===== config.mk =====
export PLATFORM = asap7
export DESIGN_NAME = spi_ram_param_flat
export DESIGN_NICKNAME = d
export VERILOG_FILES = /design/src/rtl/spi_ram_param_if.sv /design/src/rtl/spi_ram_param.sv /design/src/flat_wrapper.sv
export SDC_FILE = /design/constraint.sdc
export NUM_CORES = 2
export LEC_CHECK = 0
export ABC_AREA = 1
export ABC_CLOCK_PERIOD_IN_PS = 210
export BUFFER_PORTS_ARGS = -buffer_cell BUFx2_ASAP7_75t_R
export CORE_ASPECT_RATIO = 0.7
export CORE_UTILIZATION = 58
export CORNER = BC
export CTS_CLUSTER_DIAMETER = 8
export DETAILED_ROUTE_END_ITERATION = 16
export PLACE_DENSITY = 0.89
export SLEW_MARGIN = 20
export SYNTH_ARGS = -nofsm -noshare
export SYNTH_HDL_FRONTEND = slang
export SYNTH_SLANG_ARGS = --single-unit

===== constraint.sdc =====
# times in ps, capacitances in fF
create_clock -name clk -period 210 [get_ports clk]
set_input_delay 10.5 -clock clk [delete_from_list [all_inputs] [get_ports clk]]
set_output_delay 10.5 -clock clk [all_outputs]
set_load 5 [all_outputs]

===== src/rtl/spi_ram_param_if.sv =====
// Command/response bundle between the SPI slave front end and spi_ram_param.
// The master side (SPI slave) drives command words; the slave side (RAM) returns
// read data and the status pulses.
interface spi_ram_param_if #(
    parameter int WORD_W = 8
) ();
    logic [WORD_W+1:0] din;
    logic              rx_valid;
    logic [WORD_W-1:0] dout;
    logic              tx_valid;
    logic              proto_err;
    logic              parity_err;

    modport master (
        output din, rx_valid,
        input  dout, tx_valid, proto_err, parity_err
    );

    modport slave (
        input  din, rx_valid,
        output dout, tx_valid, proto_err, parity_err
    );
endinterface


===== src/rtl/spi_ram_param.sv =====
// spi_ram_param: parametrised single-port RAM driven by the 2-bit SPI command
// protocol (00 write addr, 01 write data, 10 read addr, 11 read data).
// Optional feature macro: RAM_PARITY_EN adds a stored even-parity bit per word
// and reports mismatches on parity_err alongside tx_valid.
// ADDR_W must not exceed WORD_W and MEM_DEPTH must not exceed 2**ADDR_W.
module spi_ram_param #(
    parameter int WORD_W    = 8,
    parameter int ADDR_W    = 8,
    parameter int MEM_DEPTH = 256,
    parameter int AUTO_INC  = 1
) (
    input  logic           clk,
    input  logic           rst_n,
    spi_ram_param_if.slave bus
);

`ifdef RAM_PARITY_EN
    localparam int MEM_W = WORD_W + 1;
`else
    localparam int MEM_W = WORD_W;
`endif

    // Widened by one bit so MEM_DEPTH == 2**ADDR_W still compares correctly.
    localparam logic [ADDR_W:0]   DEPTH_C = (ADDR_W+1)'(MEM_DEPTH);
    localparam logic [ADDR_W-1:0] LAST_C  = ADDR_W'(MEM_DEPTH - 1);

    typedef enum logic {
        NO_ADDR  = 1'b0,
        ADDR_SET = 1'b1
    } ptr_state_t;

    logic [1:0]        opcode;
    logic [WORD_W-1:0] payload;
    logic [ADDR_W-1:0] cmd_addr;
    logic              addr_ok;

    assign opcode   = bus.din[WORD_W+1:WORD_W];
    assign payload  = bus.din[WORD_W-1:0];
    assign cmd_addr = payload[ADDR_W-1:0];
    assign addr_ok  = ({1'b0, cmd_addr} < DEPTH_C);

    // Index 0 is the write pointer (opcodes 00/01), index 1 the read pointer (10/11).
    logic [1:0]             fire;
    logic [1:0]             reject;
    logic [1:0][ADDR_W-1:0] ptr_all;

    // Both pointers share the same NO_ADDR/ADDR_SET behaviour; only the
    // opcode high bit selecting them differs.
    generate
        for (genvar gi = 0; gi < 2; gi++) begin : g_ptr
            localparam logic SEL = (gi == 1);

            ptr_state_t        state_q, state_d;
            logic [ADDR_W-1:0] ptr_q, ptr_d;
            logic              addr_cmd, data_cmd;
            logic              fire_c, reject_c;

            assign addr_cmd = bus.rx_valid && (opcode == {SEL, 1'b0});
            assign data_cmd = bus.rx_valid && (opcode == {SEL, 1'b1});

            // Pointer state and address register.
            always_ff @(posedge clk or negedge rst_n) begin
                if (!rst_n) begin
                    state_q <= NO_ADDR;
                    ptr_q   <= '0;
                end else begin
                    state_q <= state_d;
                    ptr_q   <= ptr_d;
                end
            end

            // Address load/reject, data-command acceptance and auto-increment.
            always_comb begin
                state_d  = state_q;
                ptr_d    = ptr_q;
                fire_c   = 1'b0;
                reject_c = 1'b0;
                if (addr_cmd) begin
                    if (addr_ok) begin
                        state_d = ADDR_SET;
                        ptr_d   = cmd_addr;
                    end else begin
                        // Rejected address drops the pointer but keeps its value.
                        state_d  = NO_ADDR;
                        reject_c = 1'b1;
                    end
                end else if (data_cmd) begin
                    if (state_q == ADDR_SET) begin
                        fire_c = 1'b1;
                        if (AUTO_INC != 0) begin
                            ptr_d = (ptr_q == LAST_C) ? '0 : ptr_q + 1'b1;
                        end
                    end else begin
                        reject_c = 1'b1;
                    end
                end
            end

            assign fire[gi]    = fire_c;
            assign reject[gi]  = reject_c;
            assign ptr_all[gi] = ptr_q;
        end
    endgenerate

    logic              wr_fire, rd_fire;
    logic [ADDR_W-1:0] wa, ra;

    assign wr_fire = fire[0];
    assign rd_fire = fire[1];
    assign wa      = ptr_all[0];
    assign ra      = ptr_all[1];

    logic [MEM_W-1:0] mem_q [MEM_DEPTH];
    logic [MEM_W-1:0] wr_word;
    logic [MEM_W-1:0] rd_word;

`ifdef RAM_PARITY_EN
    assign wr_word = {^payload, payload};
`else
    assign wr_word = payload;
`endif
    assign rd_word = mem_q[ra];

    // Storage array; contents survive reset.
    always_ff @(posedge clk) begin
        if (wr_fire) begin
            mem_q[wa] <= wr_word;
        end
    end

    logic [WORD_W-1:0] dout_q;
    logic              tx_valid_q;
    logic              proto_err_q;

    // Registered read port and status pulses; dout holds between reads.
    always_ff @(posedge clk or negedge rst_n) begin
        if (!rst_n) begin
            dout_q      <= '0;
            tx_valid_q  <= 1'b0;
            proto_err_q <= 1'b0;
        end else begin
            tx_valid_q  <= rd_fire;
            proto_err_q <= |reject;
            if (rd_fire) begin
                dout_q <= rd_word[WORD_W-1:0];
            end
        end
    end

    assign bus.dout      = dout_q;
    assign bus.tx_valid  = tx_valid_q;
    assign bus.proto_err = proto_err_q;

`ifdef RAM_PARITY_EN
    logic parity_err_q;

    // Stored word includes its even-parity bit, so a clean word XORs to 0.
    always_ff @(posedge clk or negedge rst_n) begin
        if (!rst_n) begin
            parity_err_q <= 1'b0;
        end else begin
            parity_err_q <= rd_fire && (^rd_word);
        end
    end

    assign bus.parity_err = parity_err_q;
`else
    assign bus.parity_err = 1'b0;
`endif

endmodule


===== src/flat_wrapper.sv =====
// flat-port wrapper written by rule: the top's interface ports become plain ports
module spi_ram_param_flat 
#(
    parameter int WORD_W    = 8,
    parameter int ADDR_W    = 8,
    parameter int MEM_DEPTH = 256,
    parameter int AUTO_INC  = 1
)
  (clk, rst_n, bus_din, bus_rx_valid, bus_dout, bus_tx_valid, bus_proto_err, bus_parity_err);
  spi_ram_param_if #(.WORD_W(WORD_W)) bus_i ();
  input  logic clk;
  input  logic rst_n;
  input wire logic [$bits(bus_i.din)-1:0] bus_din;
  input wire logic [$bits(bus_i.rx_valid)-1:0] bus_rx_valid;
  output wire logic [$bits(bus_i.dout)-1:0] bus_dout;
  output wire logic [$bits(bus_i.tx_valid)-1:0] bus_tx_valid;
  output wire logic [$bits(bus_i.proto_err)-1:0] bus_proto_err;
  output wire logic [$bits(bus_i.parity_err)-1:0] bus_parity_err;
  assign bus_i.din = bus_din;
  assign bus_i.rx_valid = bus_rx_valid;
  assign bus_dout = bus_i.dout;
  assign bus_tx_valid = bus_i.tx_valid;
  assign bus_proto_err = bus_i.proto_err;
  assign bus_parity_err = bus_i.parity_err;
  spi_ram_param #(.WORD_W(WORD_W), .ADDR_W(ADDR_W), .MEM_DEPTH(MEM_DEPTH), .AUTO_INC(AUTO_INC)) u_core (.clk(clk), .rst_n(rst_n), .bus(bus_i));
endmodule

==> impl_metrics.py <==
metrics = {
    "floorplanning": {
        "die_w_um": 63.0,
        "fp.dieArea_mm2": 0.00282,
        "core_area_mm2": 0.00258,
        "die_h_um": 44.7,
        "io_pins": 24,
        "start_util_pct": 58.5,
        "num_rows": 157,
    },
    "power_and_ir_drop": {
        "vdd_drop_max_uv": 15400,
        "power.density_mw_per_mm2": 26800,
        "p_leak_nw": 1130,
        "finalPower_w": 0.0446,
    },
    "worst_setup_path": {
        "cp_max_fo": 36,
        "worstReg2RegStart": "u_core.g_ptr[1].ptr_q[1]",
        "required_ps": 289,
        "reg2reg_depth": 12,
        "timing.rr.end": "u_core.bus.dout[6]",
        "cp.arrival_ps": 399,
        "start_kind": "flip-flop",
        "rrSetupSlack_ps": -110,
        "crit_path_end_kind": "flip-flop",
        "critPathKind": "flip-flop to flip-flop",
    },
    "run": {
        "max_cap_violations": 0,
    },
    "cells_and_area": {
        "drive_above_1_share_pct": 21.8,
        "antenna_cells": 0,
        "final_common_cell": "DFFHQNx1",
        "stdcell_count": 12989,
        "most-common-layout-cells": "DFFHQNx1, AO21x1, NOR2x1",
        "nets": 12454,
        "area_growth_pct": 10.1,
    },
    "global_route": {
        "gr-total-overflow": 0,
        "grt_usage_pct": 15.5,
        "grt_pass1_vias": 96180,
        "grt_pass1_wl_um": 55700,
        "grt_max_degree": 63,
    },
    "synth": {
        "netlist_area_mm2": 0.00151,
        "ys.warnings.count": 1,
        "synth_ff_type": "DFFHQNx1",
        "yosysSeqAreaShare_pct": 40.2,
        "avgSynthCellArea_um2": 0.125,
        "async_flop_share_pct": 1.35,
        "netlist_instances": 12109,
        "yosysUniqueCellTypes": 36,
        "synth-seq-cells": 2076,
    },
    "hold_path": {
        "min_path_type": "primary input to flip-flop",
        "worstHoldEndpoint": "u_core.mem_q[247][1]",
        "worstHoldPathCells": 7,
        "min-delay-start": "bus_din[1]",
    },
    "cts": {
        "clk_pin_slew_ps": 18,
        "h-tree-depth": 3,
        "cts_root_buffer": "BUFx16f",
        "cts_buffers": 96,
        "cts_buffer_depth": 3,
        "clk_latency_ps": 93,
        "cts_tree": "built",
        "cts_sinks": 2076,
    },
    "sta": {
        "finalCriticalPeriod_ps": 320,
        "setup_viol": 2069,
        "period_share_pct": 152,
        "max_slew_margin_pct": 45.1,
        "drv_slew": 0,
        "max_freq_mhz": 3120,
        "setup_slack_ps": -110,
        "max_slew.worst_pin.slew_ps": 176,
        "setup_tns_ps": -89442,
        "hold_violations": 0,
        "fin_hold_ws_ps": 16.0,
        "finalClockSkew_ps": 14.4,
        "rsz0062_at_grt": "yes",
    },
    "placed_design": {
        "dp_cells": 12475,
        "dp_slack_ps": -79.8,
        "place_congestion": 0.635,
        "place_hpwl_um": 25500,
        "port_buffers": 22,
    },
    "status": {
        "failed_checks": "negative setup slack",
        "status": "complete, but fails checks",
    },
    "route": {
        "drt-total-wl_um": 39300,
        "drc": 0,
        "first_pass_iters": 5,
        "post_drt_wl_per_cell_um": 3.03,
        "drtIter0Drc": 2657,
        "antenna_left": 0,
        "dr_total_vias": 111617,
        "avgViaCountPerCell": 8.59,
    },
}
[layout make-up]
cell class | instances | area [um2]
clock inverters | 32 | 5.66
repair buffers | 1101 | 138
multi-input cells | 7899 | 792
well taps | 473 | 13.8
flip-flops and latches | 2076 | 608
fillers | 10002 | 920
inverters | 1238 | 54.9
clock buffers | 141 | 51.6
tie cells | 29 | 1.27
[sequential cells by signal (all words and copies together), names as in the netlist]
register              count
u_core.g_ptr.ptr_q       16
u_core.mem_q           2048
u_core.g_ptr.state_q      2
u_core.bus.proto_err      1
u_core.bus.tx_valid       1
u_core.bus.dout           8
[worst max-delay path by stage]
stage	startpoint	endpoint	slack (ps)	depth (start not counted)
global route	u_core.g_ptr[1].ptr_q[1]	u_core.bus.dout[6]	-106	12
detailed placement	u_core.g_ptr[1].ptr_q[0]	u_core.bus.dout[7]	-80	13
global placement	u_core.g_ptr[1].ptr_q[0]	u_core.bus.dout[7]	-76	13
CTS	u_core.g_ptr[1].ptr_q[0]	u_core.bus.dout[0]	-73	11
finish	u_core.g_ptr[1].ptr_q[1]	u_core.bus.dout[6]	-110	12
floorplan	u_core.g_ptr[0].state_q	u_core.mem_q[132][5]	-36	10
[logic make-up after synthesis]
group	share of synthesized area (%)
AO/OA/AOI/OAI	32.7
flip-flops	40.2
XOR/XNOR	0.0530
other	0.00579
AND/OR/NAND/NOR	17.9
buffers and inverters	9.21
[through the flow]
| step | util, % | cell area, um2 |
|---|---|---|
| after detailed placement | 59.9 | 1550 |
| after global placement | 59.9 | 1550 |
| after global routing | 64.4 | 1660 |
| after CTS | 63.3 | 1640 |
| final | 64.4 | 1660 |
| after floorplan | - | 1540 |
[metal layers]
metal | part of all wire [%] | track usage, % | routed length (um) | vias to the layer above
M7 | 0.046 | 0.0469 | 18 | -
M6 | 0.22 | 0.0216 | 88 | 8
M5 | 2.3 | 2.00 | 889 | 84
M4 | 21 | 7.21 | 8370 | 915
M3 | 46 | 29.9 | 18100 | 11057
M2 | 30 | 37.0 | 11900 | 59720
M1 | - | - | - | 39833
[worst max-delay path, cell delays in order (launching register included)]
cell,delay [ps]
DFFASRHQNx1,49
BUFx3,23
BUFx6f,21
BUFx12f,29
OA21x2,18
OAI21x1,9
AOI21x1,14
OAI21x1,9
AOI21x1,19
OAI21x1,18
AOI21x1,16
NOR2x1,16
OAI21x1,11
[synth_stat cells (3+ instances only)]
master       count  area share, %
AND2x4           3          0.029
BUFx12f         10           0.17
BUFx4           29           0.20
NOR2x2          20           0.19
OAI21x1        986            7.6
DFFASRHQNx1     28           0.70
AND3x1          44           0.25
OA211x2          8          0.062
BUFx6f          77           0.74
NOR2x1        1574            9.1
DFFHQNx1      2048             39
INVx1         1236            3.6
BUFx2          638            3.1
BUFx4f          30           0.23
OA21x2         902            6.1
AO221x1         10          0.096
AND3x4           3          0.041
AO21x2          59           0.40
NAND2x1       1228            7.1
AND2x2          22           0.13
AO32x1           6          0.046
AOI21x1        923            7.1
BUFx3          186            1.1
NAND2x2        102           0.98
XOR2x2           5          0.053
AOI211x1        36           0.42
BUFx5           16           0.12
AO21x1        1871             11
[report_power, final]
group	switching, W	internal [W]	leakage (nW)
Clock	0.00551	0.00750	56.1
Combinational	0.00948	0.00573	772
Sequential	0.000362	0.0161	299
[timing repair]
action,in CTS,in global routing
endpoints found under the hold margin,1253,0
setup buffers,72,60
pin swaps,70,115
cloned,65,77
setup endpoints to repair,2064,2065
hold buffers,73,0
resized for setup,196,287
Note: power is estimated with default switching activity, not from simulation.
